<file path="config.mk">
export PLATFORM = asap7
export DESIGN_NAME = sextium_mem_arbiter_flat
export DESIGN_NICKNAME = d
export VERILOG_FILES = /design/src/rtl/sextium_mem_arbiter_pkg.sv /design/src/rtl/sextium_mem_arbiter_if.sv /design/src/rtl/sextium_wait_counter.sv /design/src/rtl/sextium_mem_arbiter.sv /design/src/flat_wrapper.sv
export SDC_FILE = /design/constraint.sdc
export NUM_CORES = 1
export LEC_CHECK = 0
export BUFFER_PORTS_ARGS = -buffer_cell BUFx2_ASAP7_75t_R
export CORE_MARGIN = 3
export CORE_UTILIZATION = 50
export CORNER = BC
export DETAILED_ROUTE_END_ITERATION = 10
export PLACE_DENSITY = 0.79
export SLEW_MARGIN = 0
export SYNTH_ARGS = -nofsm -noshare
export SYNTH_HDL_FRONTEND = slang
export SYNTH_SLANG_ARGS = --single-unit
</file>
<file path="constraint.sdc">
# times in ps, capacitances in fF
create_clock -name clock -period 195 [get_ports clock]
set_input_delay 9.75 -clock clock [delete_from_list [all_inputs] [get_ports clock]]
set_output_delay 9.75 -clock clock [all_outputs]
set_load 1 [all_outputs]
</file>
<file path="src/rtl/sextium_mem_arbiter_pkg.sv">
// Shared types and constants for the Sextium memory arbiter and its helpers.
package sextium_mem_arbiter_pkg;

  localparam int unsigned ADDR_W_DEF = 16;
  localparam int unsigned DATA_W_DEF = 16;

  // Arbiter FSM encodings
  typedef enum logic [1:0] {
    ST_IDLE   = 2'd0,
    ST_ACCESS = 2'd1,
    ST_DONE   = 2'd2
  } state_e;

  // Wait counter width: max(1, clog2(wait_cycles+1))
  function automatic int unsigned cnt_width(input int unsigned wait_cycles);
    return (wait_cycles == 0) ? 1 : $clog2(wait_cycles + 1);
  endfunction

endpackage

</file>
<file path="src/rtl/sextium_mem_arbiter_if.sv">
// Memory-side bus of the Sextium arbiter: strobes, address and data.
interface sextium_mem_arbiter_if #(
  parameter int unsigned ADDR_W = 16,
  parameter int unsigned DATA_W = 16
);
  logic              mem_read;
  logic              mem_write;
  logic [ADDR_W-1:0] addr_bus;
  logic [DATA_W-1:0] mem_bus_out;
  logic [DATA_W-1:0] mem_bus_in;

  // Arbiter drives the strobes, memory returns read data
  modport master (
    output mem_read, mem_write, addr_bus, mem_bus_out,
    input  mem_bus_in
  );

  modport slave (
    input  mem_read, mem_write, addr_bus, mem_bus_out,
    output mem_bus_in
  );
endinterface

</file>
<file path="src/rtl/sextium_wait_counter.sv">
// Loadable down-counter with zero flag; sequences memory wait states.
module sextium_wait_counter
  import sextium_mem_arbiter_pkg::*;
#(
  parameter int unsigned WAIT_CYCLES = 1
) (
  input  logic clock,
  input  logic reset,
  input  logic load,
  input  logic dec,
  output logic zero_c
);
  localparam int unsigned CNT_W = cnt_width(WAIT_CYCLES);

  logic [CNT_W-1:0] count_q, count_d;

  // Next count: load wins over decrement, never underflows
  always_comb begin
    count_d = count_q;
    if (load) begin
      count_d = CNT_W'(WAIT_CYCLES);
    end else if (dec && (count_q != '0)) begin
      count_d = count_q - CNT_W'(1);
    end
  end

  // Count register
  always_ff @(posedge clock or negedge reset) begin
    if (!reset) begin
      count_q <= '0;
    end else begin
      count_q <= count_d;
    end
  end

  assign zero_c = (count_q == '0);

endmodule

</file>
<file path="src/rtl/sextium_mem_arbiter.sv">
// Two-master arbiter for the single Sextium memory port with programmable
// wait states. Optional macro SEXTIUM_ARB_ROUND_ROBIN_EN switches contention
// handling from fixed master-0 priority to alternating ownership.
module sextium_mem_arbiter
  import sextium_mem_arbiter_pkg::*;
#(
  parameter int unsigned WAIT_CYCLES = 1,
  parameter int unsigned ADDR_W      = ADDR_W_DEF,
  parameter int unsigned DATA_W      = DATA_W_DEF
) (
  input  logic              clock,
  input  logic              reset,
  input  logic              req0,
  input  logic              we0,
  input  logic [ADDR_W-1:0] addr0,
  input  logic [DATA_W-1:0] wdata0,
  output logic              ack0,
  input  logic              req1,
  input  logic              we1,
  input  logic [ADDR_W-1:0] addr1,
  input  logic [DATA_W-1:0] wdata1,
  output logic              ack1,
  output logic [DATA_W-1:0] rdata,
  output logic              grant,
  output logic              busy,
  sextium_mem_arbiter_if.master mem
);

  state_e            state_q, state_d;
  logic              mem_read_q, mem_read_d;
  logic              mem_write_q, mem_write_d;
  logic [ADDR_W-1:0] addr_q, addr_d;
  logic [DATA_W-1:0] wdata_q, wdata_d;
  logic              we_q, we_d;
  logic              ack0_q, ack0_d;
  logic              ack1_q, ack1_d;
  logic [DATA_W-1:0] rdata_q, rdata_d;
  logic              grant_q, grant_d;
  logic              busy_q, busy_d;
  logic              load_c, dec_c, cnt_zero_c, win_c;

`ifdef SEXTIUM_ARB_ROUND_ROBIN_EN
  logic              last_q, last_d;

  // On contention the master that did not own the last access wins
  assign win_c = (req0 && req1) ? ~last_q : req1;
`else
  // Master 0 always wins when it requests
  assign win_c = ~req0;
`endif

  sextium_wait_counter #(
    .WAIT_CYCLES (WAIT_CYCLES)
  ) u_wait_counter (
    .clock  (clock),
    .reset  (reset),
    .load   (load_c),
    .dec    (dec_c),
    .zero_c (cnt_zero_c)
  );

  // State and output registers; reset drops strobes without a clock edge
  always_ff @(posedge clock or negedge reset) begin
    if (!reset) begin
      state_q     <= ST_IDLE;
      mem_read_q  <= 1'b0;
      mem_write_q <= 1'b0;
      addr_q      <= '0;
      wdata_q     <= '0;
      we_q        <= 1'b0;
      ack0_q      <= 1'b0;
      ack1_q      <= 1'b0;
      rdata_q     <= '0;
      grant_q     <= 1'b0;
      busy_q      <= 1'b0;
`ifdef SEXTIUM_ARB_ROUND_ROBIN_EN
      last_q      <= 1'b1;
`endif
    end else begin
      state_q     <= state_d;
      mem_read_q  <= mem_read_d;
      mem_write_q <= mem_write_d;
      addr_q      <= addr_d;
      wdata_q     <= wdata_d;
      we_q        <= we_d;
      ack0_q      <= ack0_d;
      ack1_q      <= ack1_d;
      rdata_q     <= rdata_d;
      grant_q     <= grant_d;
      busy_q      <= busy_d;
`ifdef SEXTIUM_ARB_ROUND_ROBIN_EN
      last_q      <= last_d;
`endif
    end
  end

  // Next-state logic
  always_comb begin
    state_d = state_q;
    case (state_q)
      ST_IDLE:   if (req0 || req1) state_d = ST_ACCESS;
      ST_ACCESS: if (cnt_zero_c)   state_d = ST_DONE;
      ST_DONE:   state_d = ST_IDLE;
      default:   state_d = ST_IDLE;
    endcase
  end

  // Output and datapath next values
  always_comb begin
    mem_read_d  = mem_read_q;
    mem_write_d = mem_write_q;
    addr_d      = addr_q;
    wdata_d     = wdata_q;
    we_d        = we_q;
    ack0_d      = 1'b0;
    ack1_d      = 1'b0;
    rdata_d     = rdata_q;
    grant_d     = grant_q;
    load_c      = 1'b0;
    dec_c       = 1'b0;
`ifdef SEXTIUM_ARB_ROUND_ROBIN_EN
    last_d      = last_q;
`endif
    case (state_q)
      ST_IDLE: begin
        if (req0 || req1) begin
          grant_d     = win_c;
          addr_d      = win_c ? addr1  : addr0;
          wdata_d     = win_c ? wdata1 : wdata0;
          we_d        = win_c ? we1    : we0;
          mem_read_d  = ~we_d;
          mem_write_d = we_d;
          load_c      = 1'b1;
        end
      end
      ST_ACCESS: begin
        if (cnt_zero_c) begin
          mem_read_d  = 1'b0;
          mem_write_d = 1'b0;
          if (!we_q) rdata_d = mem.mem_bus_in;
        end else begin
          dec_c = 1'b1;
        end
      end
      ST_DONE: begin
        ack0_d = ~grant_q;
        ack1_d = grant_q;
`ifdef SEXTIUM_ARB_ROUND_ROBIN_EN
        last_d = grant_q;
`endif
      end
      default: ;
    endcase
    busy_d = (state_d != ST_IDLE);
  end

  assign mem.mem_read    = mem_read_q;
  assign mem.mem_write   = mem_write_q;
  assign mem.addr_bus    = addr_q;
  assign mem.mem_bus_out = wdata_q;
  assign ack0            = ack0_q;
  assign ack1            = ack1_q;
  assign rdata           = rdata_q;
  assign grant           = grant_q;
  assign busy            = busy_q;

endmodule

</file>
<file path="src/flat_wrapper.sv">
// flat-port wrapper written by rule: the top's interface ports become plain ports
module sextium_mem_arbiter_flat import sextium_mem_arbiter_pkg::*;
#(
  parameter int unsigned WAIT_CYCLES = 1,
  parameter int unsigned ADDR_W      = ADDR_W_DEF,
  parameter int unsigned DATA_W      = DATA_W_DEF
)
  (clock, reset, req0, we0, addr0, wdata0, ack0, req1, we1, addr1, wdata1, ack1, rdata, grant, busy, mem_mem_read, mem_mem_write, mem_addr_bus, mem_mem_bus_out, mem_mem_bus_in);
  sextium_mem_arbiter_if #(.ADDR_W(ADDR_W), .DATA_W(DATA_W)) mem_i ();
  input  logic clock;
  input  logic reset;
  input  logic req0;
  input  logic we0;
  input  logic [ADDR_W-1:0] addr0;
  input  logic [DATA_W-1:0] wdata0;
  output logic ack0;
  input  logic req1;
  input  logic we1;
  input  logic [ADDR_W-1:0] addr1;
  input  logic [DATA_W-1:0] wdata1;
  output logic ack1;
  output logic [DATA_W-1:0] rdata;
  output logic grant;
  output logic busy;
  output wire logic [$bits(mem_i.mem_read)-1:0] mem_mem_read;
  output wire logic [$bits(mem_i.mem_write)-1:0] mem_mem_write;
  output wire logic [$bits(mem_i.addr_bus)-1:0] mem_addr_bus;
  output wire logic [$bits(mem_i.mem_bus_out)-1:0] mem_mem_bus_out;
  input wire logic [$bits(mem_i.mem_bus_in)-1:0] mem_mem_bus_in;
  assign mem_mem_read = mem_i.mem_read;
  assign mem_mem_write = mem_i.mem_write;
  assign mem_addr_bus = mem_i.addr_bus;
  assign mem_mem_bus_out = mem_i.mem_bus_out;
  assign mem_i.mem_bus_in = mem_mem_bus_in;
  sextium_mem_arbiter #(.WAIT_CYCLES(WAIT_CYCLES), .ADDR_W(ADDR_W), .DATA_W(DATA_W)) u_core (.clock(clock), .reset(reset), .req0(req0), .we0(we0), .addr0(addr0), .wdata0(wdata0), .ack0(ack0), .req1(req1), .we1(we1), .addr1(addr1), .wdata1(wdata1), .ack1(ack1), .rdata(rdata), .grant(grant), .busy(busy), .mem(mem_i));
endmodule
</file>
# ---- Word level (Yosys, flattened, before mapping)
# Index checks and enable logic that the tools add are counted.
dict set report classes {
  addsub 1
  n_mux 19
  reduce_logical 9
  eq_ne 4
  bitwise 5
}
# cell count
set op_table {}
lappend op_table {{16-bit 2-to-1 mux} 2}
lappend op_table {{1-bit 2-to-1 mux} 12}
lappend op_table {{3-bit AND reduction} 2}
lappend op_table {{2-bit nonzero test} 3}
lappend op_table {{1-bit inverter} 5}
lappend op_table {{2-bit 2-to-1 mux} 2}
lappend op_table {{1-bit one-hot mux with 2 select lines} 2}
lappend op_table {{2-bit one-hot mux with 2 select lines} 1}
lappend op_table {{2-bit by 1-bit == test with 1-bit output, second input constant} 1}
lappend op_table {{2-bit == test, second input constant} 1}
lappend op_table {{2-bit logical NOT} 1}
lappend op_table {{2-bit by 1-bit != test with 1-bit output, second input constant} 1}
lappend op_table {{2-bit != test, second input constant} 1}
lappend op_table {{2-bit AND reduction} 1}
lappend op_table {{1-bit logical AND} 1}
lappend op_table {{1-bit logical OR} 1}
lappend op_table {{1-bit subtractor, second input constant} 1}
dict set report word_totals {
  in_bits 86
  ff_bits 58
  output_inout_bits 54
  wordCells 50
}

# ---- Longest topological paths before layout
# Gate-level depths: netlist of run 1.
dict set report depth {
  word_depth 5
  mapped_depth 5
  depth_no_buf 3
}

# ---- Hierarchy
# Synthesis of run 1 repeated with hierarchy kept, for this count alone.
dict set report unflattened {
  hier_cells 323
  area_unflattened_um2 44.061
}
# module cells_per_inst instances seq_area_each_um2 area_per_inst_um2
set modules_own_cells {}
lappend modules_own_cells {sextium_mem_arbiter 319 1 21.608 43.463}
lappend modules_own_cells {sextium_wait_counter 4 1 0.379 0.598}

# ---- Least setup slack after synthesis of run 1
# Ideal clock, no wire load.
dict set report synth_path {
  path_kind {reg-to-reg}
  start {register u_core.state_q[0]}
  end {register u_core.wdata_q[2], in the netlist u_core.mem.mem_bus_out[2]}
  path_buffers 1
  slack_ps 29.7
  required_time_ps 179.9
  arrival_time_ps 150.2
  setup_time_ps 15.1
  period_less_slack_ps 165.3
  path_stages_with_launch 5
  cell_sequence {DFFASRHQNx1 -> OA211x2 -> BUFx6f -> OA211x2 -> AOI21x1}
}
dict set report synth_via {
  elab_chain_len 2
}
# element line_no
set synth_lines {}
lappend synth_lines {{from (decl)} sextium_mem_arbiter.sv:29} ;# state_e state_q, state_d;
lappend synth_lines {{from (signal assigned)} sextium_mem_arbiter.sv:80} ;# state_q <= state_d;
lappend synth_lines {{2-bit logical NOT} sextium_mem_arbiter.sv:124} ;# case (state_q)
lappend synth_lines {{2-bit AND reduction (no line)} n/a}
lappend synth_lines {{to (signal assigned)} sextium_mem_arbiter.sv:84} ;# wdata_q <= wdata_d;
lappend synth_lines {{to (decl)} sextium_mem_arbiter.sv:33} ;# logic [DATA_W-1:0] wdata_q, wdata_d;
# Every way passes these cells.
# A chain may end at the register's enable or synchronous reset.

# ---- Worst setup path after layout of run 1
dict set report layout_path {
  start {register u_core.state_q[0]}
  end {register u_core.mem_write_q, in the netlist u_core.mem.mem_write}
}
dict set report layout_via {
  elab_chain_len 3
  word_cells_on_any_way 7
  classes_between {eq/ne: 3; mux: 1; reduce/logical: 3}
}
# element line_no
set layout_lines {}
lappend layout_lines {{2-bit by 1-bit == test with 1-bit output or 2-bit logical NOT (tied branches)} sextium_mem_arbiter.sv:124}
lappend layout_lines {{2-bit != test (no line), or another cell as far along} n/a}
lappend layout_lines {{3-bit AND reduction (no line)} n/a}
lappend layout_lines {{to (signal assigned)} sextium_mem_arbiter.sv:82} ;# mem_write_q <= mem_write_d;
lappend layout_lines {{to (decl)} sextium_mem_arbiter.sv:31} ;# logic mem_write_q, mem_write_d;
# Parallel ways exist; a longest one is shown, timed or not.

==> results of run 1 <==
==> synthesized netlist by cell type, drive strengths merged <==
| master | instances | area share, % |
|---|---|---|
| AND3 | 3 | 0.60 |
| AO31 | 1 | 0.53 |
| AND2 | 2 | 0.40 |
| AOI21 | 38 | 10 |
| OA31 | 1 | 0.50 |
| BUF | 22 | 4.5 |
| DFFASRHQN | 58 | 50 |
| OA211 | 34 | 9.0 |
| INV | 92 | 9.2 |
| NAND2 | 33 | 6.6 |
| AO21 | 18 | 3.6 |
| OAI21 | 1 | 0.27 |
| AND5 | 16 | 4.3 |
| OR4 | 1 | 0.23 |
| TIEHI | 1 | 0.10 |
==> critical path: stages (launching register included) <==
cell	delay [ps]
DFFASRHQNx1	49
BUFx3	20
INVx1	35
BUFx3	27
AO31x2	16
AOI21x1	8
BUFx2	14
==> repair_timing <==
item	CTS	global route
hold buffers	106	16
setup buffers	0	0
endpoints found under the hold margin	79	16
setup endpoints to repair	0	29
==> kinds of logic (layout without fill, tap and decap cells) <==
| family | after synthesis | after routing | synth area share [%] |
|---|---|---|---|
| and+or+nand+nor | 55 | 55 | 12.1 |
| other | 1 | 58 | 0.0997 |
| AOI/OAI and AO/OA | 93 | 94 | 24.0 |
| buffers and inverters | 114 | 380 | 13.7 |
| DFF | 58 | 58 | 50.1 |
==> routing by layer <==
layer | track usage (%) | part of all wire (%) | vias up
M7 | 0 | 0 | -
M6 | 0 | 0 | 0
M5 | 5.56 | 13 | 0
M4 | 5.49 | 18 | 97
M3 | 12.2 | 42 | 315
M2 | 11.4 | 27 | 2135
M1 | - | - | 1616
==> where the power goes <==
group	total [uW]	internal [uW]	switching, uW
Sequential	922	777	145
Clock	382	216	167
Combinational	1300	654	642
==> through the flow <==
step                      hold slack [ps]  std cells
after global placement               26.1        572
after global routing                0.126        711
after floorplan                     -7.15        378
after CTS                          0.0130        694
after detailed placement             26.5        572
final                                1.73        711
==> final timing paths <==
check | startpoint | endpoint | slack (ps) | cells after the start
max | u_core.state_q[0] | u_core.mem.mem_write | 13 | 6
min | wdata0[2] | u_core.mem.mem_bus_out[2] | 2 | 5
max reg2reg | u_core.state_q[0] | u_core.mem.mem_write | 13 | 6
min reg2reg | u_core.mem.mem_bus_out[6] | u_core.mem.mem_bus_out[6] | 39 | 1
max in group asynchronous | reset | u_core.mem.addr_bus[13] | 146 | 5
min in group asynchronous | reset | u_core.rdata[6] | 11 | 5
==> final cells by class <==
cell class	count	area, um^2	share of cell area [%]
sequential	58	22.0	32.1
clock buffer	14	1.71	2.49
multi-input combinational	149	16.0	23.3
inverter	92	4.02	5.88
clock inverter	2	0.160	0.234
tap	66	1.92	2.81
tie	58	2.54	3.71
timing repair buffer	272	20.1	29.4
==> state kept, by name (all words and copies together), names as in the netlist <==
name	cells
u_core.state_q	2
u_core.u_wait_counter.count_q	1
u_core.mem.mem_bus_out	16
u_core.rdata	16
u_core.ack0	1
u_core.mem.mem_read	1
u_core.we_q	1
u_core.busy	1
u_core.mem.mem_write	1
u_core.ack1	1
u_core.grant	1
u_core.mem.addr_bus	16
==> metrics.txt, run 1 <==
HP Class in2reg; CP Class reg2reg; die width 15.4 um; CTS tree done; post-synthesis sequential element count 58; CP Data Required Time 228 ps; final wirelength approximately 1.4 mm; status completed; Hold Vio Cnt, Final 0; fin crit share 93.4%; Slew HR 71.9%; wire length per cell 1.96 um; Post-Syn Area per Cell between 0.1 and 0.15 um^2; num ports 140; Placed Area 57.5 um^2; Worst setup EP type flip-flop; CP max FO 19; post-DP HPWL ~1.0 mm; first-pass iteration count of the detailed router 4; Congestion Overflow GR 0; Clock Skew 3.32 ps; vias in the first global route between 3000 and 4000; RSZ-0062 raised after global routing no; CTS clk-pin slew, worst paths roughly 22 ps; Leak Pwr 0.0326 uW; final setup TNS 0 ps; fillers 382; maximum clock rate 5.49 GHz; post-route setup slack 12.8 ps; GP Congestion 0.531; measured slew at the worst slew-check pin about 90 ps; PortBufs 139; Die Span Y 15.4 um; Post-Syn Instances 321; total CTS buffers 9; Vias ~4200; Starting Density 53.0%; layout cell share with drive strength beyond 1 50.7%; post-synthesis sequential area ratio 50.1%; DR vias/cell 5.86; WL M2 374 um; die area 236 um^2; final instance area 68.4 um^2; nets 726; # resized after CTS 0; most frequent cells in the layout 270 x BUFx2, 92 x INVx1, 58 x DFFASRHQNx1, 58 x TIEHIx1, 38 x AOI21x1; GR Util All Layers 6.92%; Synth cell types 17; pins over their slew limit 0; Post-Route Utilization between 80% and 90%; H-tree Lvls 3; # Max-Cap Violations 0; first-pass GRT wire length 2.01 mm; CP startpoint kind flip-flop; CTS max path bufs 2; Root Buffer BUFx2; 1st-iter DRT viols 126; maximum vdd drop 0.0105 V; Rows 33; pin count of the biggest net entering global routing 39; pre-CTS setup slack 17.4 ps; area grow syn2layout 55.9%; Core ar. 82.8 um^2; WL M4 248 um; pwr/cell area about 38000 mW/mm^2; Clk Latency, worst-skew pair 44 ps; most common cell after layout, fill and taps aside BUFx2; Pwr Total 2600 uW; post-layout min period 182 ps; antenna cells 0; Synthesis Warnings 1; Antenna Nets Post-Route 0; final setup fails 0; critical path data arrival time approximately 220 ps; Synth Cell Area 43.9 um^2; M3 routed WL 587 um; CTS sink cnt 58; # DRC 0
No activity file was read; power rests on OpenSTA's default activity.
==> inputs of run 2 (changes only) <==
--- a/config.mk
+++ b/config.mk
@@ -7,10 +7,10 @@
 export LEC_CHECK = 0
 export BUFFER_PORTS_ARGS = -buffer_cell BUFx2_ASAP7_75t_R
 export CORE_MARGIN = 3
-export CORE_UTILIZATION = 50
+export CORE_UTILIZATION = 45
 export CORNER = BC
 export DETAILED_ROUTE_END_ITERATION = 10
-export PLACE_DENSITY = 0.79
+export PLACE_DENSITY = 0.75
 export SLEW_MARGIN = 0
 export SYNTH_ARGS = -nofsm -noshare
 export SYNTH_HDL_FRONTEND = slang
==> constraint.sdc (replaced) <==
# times in ps, capacitances in fF
create_clock -name clock -period 150 [get_ports clock]
set_input_delay 7.5 -clock clock [delete_from_list [all_inputs] [get_ports clock]]
set_output_delay 7.5 -clock clock [all_outputs]
set_load 1 [all_outputs]
==> run 2 against run 1 <==
Effect of this change:
- critical path type unchanged
- clock skew down 0.056 ps
- combinational power up 34%
- fmax up 18%
- the flow now finishes with violations (setup timing)
==> metrics.txt, run 2 (same netlist as run 1, synthesis figures left out) <==
Slew HR 80.2% (+8.3 points); Clk Latency, worst-skew pair 44 ps (about the same); CTS sink cnt 58 (unchanged); final setup fails 28 (+28); layout cell share with drive strength beyond 1 54.6% (+3.9 points); CP max FO 15 (-4); maximum clock rate 6.48 GHz (+18%); first-pass iteration count of the detailed router 4 (unchanged); post-route setup slack -4.30 ps (-17.1 ps); cell repeated most along the worst path OA211x2; Reg-to-Reg Start u_core.state_q[1]; hold wc startpoint addr0[2]; final wirelength 1.52 mm (+8.8%); max incr delay on CP 45 ps (-5 ps); Placed Area 58.6 um^2 (+1.9%); area grow syn2layout 66.9%; Crit-path slowest cell DFFASRHQNx1; vias in the first global route 4171 (+7.9%); Placed Cells 582 (+1.7%); Leak Pwr 0.0359 uW (+10%); Multi-input gate area 15.9 um^2 (-0.37%); post-layout min period 154 ps (-27.9 ps); DR vias/cell 5.82 (-0.64%); Core ar. 92.9 um^2 (+12%); num ports 140 (unchanged); H-tree Lvls 3 (unchanged); Hold Vio Cnt, Final 0 (unchanged); GR Util All Layers 6.84% (-0.076 points); CP Class reg2reg; most frequent cells in the layout 315 x BUFx2, 91 x INVx1, 58 x DFFASRHQNx1, 58 x TIEHIx1, 38 x AOI21x1; CTS clk-pin slew, worst paths 23 ps (about the same); wire length per cell 1.97 um (+0.76%); status complete, but fails checks; Final Instance Count excl. Fillers 768 (+8.0%); CP startpoint kind flip-flop; nets 779 (+7.3%); final instance area 73.2 um^2 (+7.0%); CTS max path bufs 2 (unchanged); CTS tree done; die area 252 um^2 (+6.7%); # DRC 0 (unchanged); # Max-Cap Violations 0 (unchanged); 1st-iter DRT viols 153 (+21%); Antenna Nets Post-Route 0 (unchanged); RSZ-0062 raised after global routing yes; fin crit share 103% (+9.4 points); Starting Density 47.2% (-5.8 points); Congestion Overflow GR 0 (unchanged); failing checks setup timing; die width 15.9 um (+3.3%); maximum vdd drop 0.0173 V (+65%); post-DP HPWL 1.06 mm (+3.4%); critical-path cell list OA211x2 > BUFx6f > OA211x2 > AOI21x1; Die Span Y 15.9 um (+3.3%); HP Class in2reg; Pwr Total 3450 uW (+32%); Vias 4468 (+7.3%); logic depth of the worst path, buffers included 4 (-2); pwr/cell area 47100 mW/mm^2 (+24%); PortBufs 139 (unchanged); most common cell after layout, fill and taps aside BUFx2; pin count of the biggest net entering global routing 45 (+15%); Buffers & Inverters on Critical Path 1 (-3); Crit path max-delay family compound AO/OA/AOI/OAI gates; hold slack 2.06 ps (+0.329 ps); critical path data arrival time 184 ps (-31 ps); antenna cells 0 (unchanged); pins over their slew limit 0 (unchanged); measured slew at the worst slew-check pin 63.3 ps (-26.7 ps); CP Data Required Time 180 ps (-48 ps); Clock Skew 3.27 ps (-0.0561 ps); Reg area 22.0 um^2 (unchanged); GP Congestion 0.546 (+2.8%); worst setup path start u_core.state_q[1]; fillers 423 (+11%); first-pass GRT wire length 2.12 mm (+5.7%); R2R cell count 4 (-2); total CTS buffers 9 (unchanged); Root Buffer BUFx2; Worst setup EP type flip-flop; Rows 35 (+6.1%); Hold Path Stages 5 (unchanged)
run 2: final cells by class:
type                    count  share of cell area [%]
multi-input cells         148                    21.7
clock inverters             2                   0.199
repair buffers            326                    33.8
flip-flops and latches     58                    30.0
tie cells                  58                    3.47
well taps                  70                    2.79
inverters                  92                    5.54
clock buffers              14                    2.41
run 2: worst min-delay path, cell delays in order:
cell	delay, ps
BUFx2	11
BUFx2	13
NAND2x1	7
OA211x2	17
AOI21x1	5
run 2: through the flow:
stage          worst slack, ps  util (%)  TNS, ps
3_3_place_gp              2.51      63.1        0
2_1_floorplan            -13.4         -     -391
3_5_place_dp             0.475      63.1        0
5_1_grt                  -8.42      78.8     -201
4_1_cts                  -2.91      74.7    -39.1
6_report                 -4.30      78.8    -64.6
run 2: repair_timing:
item                                    CTS  global route
gates resized for setup                   3             4
hold buffers                            120            47
endpoints found under the setup margin   29            44
cloned                                    0             1
setup buffers                             0             2
endpoints found under the hold margin   108            25
pin swaps                                 1             1
run 2: metal layers:
| metal | routed length [um] | global-route usage (%) | vias up | part of all wire [%] |
|---|---|---|---|---|
| M4 | 293 | 6.46 | 85 | 19 |
| M3 | 678 | 12.7 | 377 | 45 |
| M1 | - | - | 1719 | - |
| M7 | 0 | 0 | - | 0 |
| M6 | 0 | 0 | 0 | 0 |
| M5 | 152 | 4.13 | 2 | 10 |
| M2 | 389 | 10.8 | 2285 | 26 |
run 2: worst paths after layout:
check	to	slack [ps]
setup / recovery	u_core.mem.mem_bus_out[6]	-4
hold / removal	u_core.mem.addr_bus[2]	2
setup reg to reg	u_core.mem.mem_bus_out[6]	-4
hold reg to reg	u_core.mem.mem_bus_out[6]	39
max in group asynchronous	u_core.rdata[3]	116
min in group asynchronous	u_core.rdata[7]	7
run 2: where the power goes:
part | internal, uW | switching [uW]
sequential | 1010 | 182
clock | 295 | 220
combinational | 885 | 853
total | 2190 | 1250
==> inputs of run 3 (changes only) <==
--- a/config.mk
+++ b/config.mk
@@ -7,10 +7,10 @@
 export LEC_CHECK = 0
 export BUFFER_PORTS_ARGS = -buffer_cell BUFx2_ASAP7_75t_R
 export CORE_MARGIN = 3
-export CORE_UTILIZATION = 45
+export CORE_UTILIZATION = 35
 export CORNER = BC
 export DETAILED_ROUTE_END_ITERATION = 10
-export PLACE_DENSITY = 0.75
+export PLACE_DENSITY = 0.61
 export SLEW_MARGIN = 0
 export SYNTH_ARGS = -nofsm -noshare
 export SYNTH_HDL_FRONTEND = slang
==> constraint.sdc (replaced) <==
# times in ps, capacitances in fF
create_clock -name clock -period 150 [get_ports clock]
set_input_delay 30 -clock clock [delete_from_list [all_inputs] [get_ports clock]]
set_output_delay 30 -clock clock [all_outputs]
set_load 1 [all_outputs]
==> run 3 against run 2 <==
Effect of this change:
- the run still ends with setup timing unresolved
- wire length is 12% lower
- sequential share of layout area rose by 4.2 points
- flip-flop and latch count did not move
- combinational power rose by 7%
- largest cell class is now sequential cells
- critical path depth did not move
- cell area shrank 12%
- count of clock-buffer cells in the layout down 3
==> metrics.txt, run 3 (same netlist as run 1, synthesis figures left out) <==
# Max-Cap Violations 0 (unchanged); Core ar. 120 um^2 (+29%); HP Class in2reg; H-tree Lvls 3 (unchanged); Placed Area 59.4 um^2 (+1.2%); Post-Route Utilization 53.4% (-25 points); 1st-iter DRT viols 59 (-61%); CP Class reg2reg; maximum vdd drop 0.0203 V (+17%); Antenna Nets Post-Route 0 (unchanged); final setup TNS -111 ps (-46.1 ps); total CTS buffers 9 (unchanged); num ports 140 (unchanged); # DRC 0 (unchanged); final instance area 64.2 um^2 (-12%); vias in the first global route 3499 (-16%); Rows 40 (+14%); CP max FO 11 (-4); most frequent cells in the layout 136 x BUFx2, 90 x INVx1, 58 x DFFASRHQNx1, 58 x TIEHIx1, 50 x BUFx3; final setup fails 34 (+21%); CTS tree done; Die Span Y 17.2 um (+8.3%); Root Buffer BUFx4; first-pass GRT wire length 1.92 mm (-9.4%); first-pass iteration count of the detailed router 4 (unchanged); Reg2Reg Setup Slack -5 ps (about the same); post-DP HPWL 1.08 mm (+1.9%); post-layout min period 155 ps (+0.722 ps); PortBufs 139 (unchanged); CTS sink cnt 58 (unchanged); RSZ-0062 raised after global routing yes; wire length per cell 2.05 um (+4.0%); GP Congestion 0.521 (-4.6%); hold wc startpoint wdata1[14]; maximum clock rate 6.45 GHz (-0.47%); worst setup path start u_core.state_q[0]; GR Util All Layers 5.24% (-1.6 points); Hold Vio Cnt, Final 0 (unchanged); Starting Density 36.5% (-11 points); CP Data Required Time 182 ps (+2 ps); pwr/cell area 54700 mW/mm^2 (+16%); DR vias/cell 5.77 (-0.77%); CP startpoint kind flip-flop; Slew HR 78.1% (-2.1 points); fin crit share 103% (+0.48 points); nets 649 (-17%); measured slew at the worst slew-check pin 70.1 ps (+6.77 ps); CTS max path bufs 2 (unchanged); pins over their slew limit 0 (unchanged); critical path data arrival time 187 ps (+3 ps); Clk Latency, worst-skew pair 46 ps (+2 ps); Vias 3741 (-16%); final wirelength 1.33 mm (-12%); pre-CTS setup slack 0.480 ps (+0.00461 ps); pin count of the biggest net entering global routing 32 (-29%); status complete, but fails checks; Leak Pwr 0.0305 uW (-15%); die area 296 um^2 (+17%); Congestion Overflow GR 0 (unchanged); Clock Skew 2.66 ps (-0.603 ps); Reg-to-Reg Start u_core.state_q[0]; most common cell after layout, fill and taps aside BUFx2; die width 17.2 um (+8.3%); Worst setup EP type flip-flop; post-route setup slack -5.02 ps (-0.722 ps); area grow syn2layout 46.3%; failing checks setup timing; antenna cells 0 (unchanged); CTS clk-pin slew, worst paths 16 ps (-6 ps); hold slack 8.07 ps (+6.01 ps); layout cell share with drive strength beyond 1 44.4% (-10 points)
## run 3: final cells by class
| cell class | count | area, um^2 |
|---|---|---|
| Clock buffer | 11 | 1.33 |
| Clock inverter | 5 | 0.423 |
| Fill cell | 727 | 56.0 |
| Inverter | 92 | 4.05 |
| Multi-Input combinational cell | 148 | 15.8 |
| Sequential cell | 58 | 22.0 |
| Tap cell | 80 | 2.33 |
| Tie cell | 58 | 2.54 |
| Timing Repair Buffer | 196 | 15.7 |
## run 3: layer usage
layer  vias up  share of wire [%]  global-route usage [%]  wire length (um)
M7           -                  0                       0                 0
M6           0                  0                       0                 0
M5           0                 10                    3.52               133
M4          87                 18                    5.29               237
M3         226                 40                    8.64               528
M2        1969                 32                    8.94               428
M1        1459                  -                       -                 -
## run 3: stage by stage
step | instances | total power (uW)
floorplan | 378 | 2260
global placement | 599 | 2810
detailed placement | 599 | 2820
CTS | 618 | 3310
global route | 648 | 3670
finish | 648 | 3510
## run 3: final timing paths
check / end / cells past startpoint
setup / recovery: u_core.mem.mem_bus_out[9] / 4
hold / removal: u_core.mem.mem_bus_out[14] / 4
setup reg to reg: u_core.mem.mem_bus_out[9] / 4
hold reg to reg: u_core.mem.mem_bus_out[6] / 1
max in group asynchronous: u_core.mem.mem_bus_out[9] / 4
min in group asynchronous: u_core.rdata[14] / 3
## run 3: report_power, final
part	switching, uW	internal, uW	leakage, uW	total (uW)
Sequential	150	1010	0.00685	1160
Clock	241	237	0.00138	478
Combinational	885	983	0.0223	1870
Total	1280	2230	0.0305	3510
## run 3: worst max-delay path: stages (launching register included)
cell         delay, ps
DFFASRHQNx1         45
OA211x2             38
BUFx4f              19
OA211x2             28
AOI21x1              9
## run 3: timing repair
action,CTS,global route
gates cloned,0,2
hold buffers,2,1
setup buffers,1,27
pin swaps,0,2
hold endpoints to repair,17,2
gates resized for setup,1,12
endpoints found under the setup margin,31,71
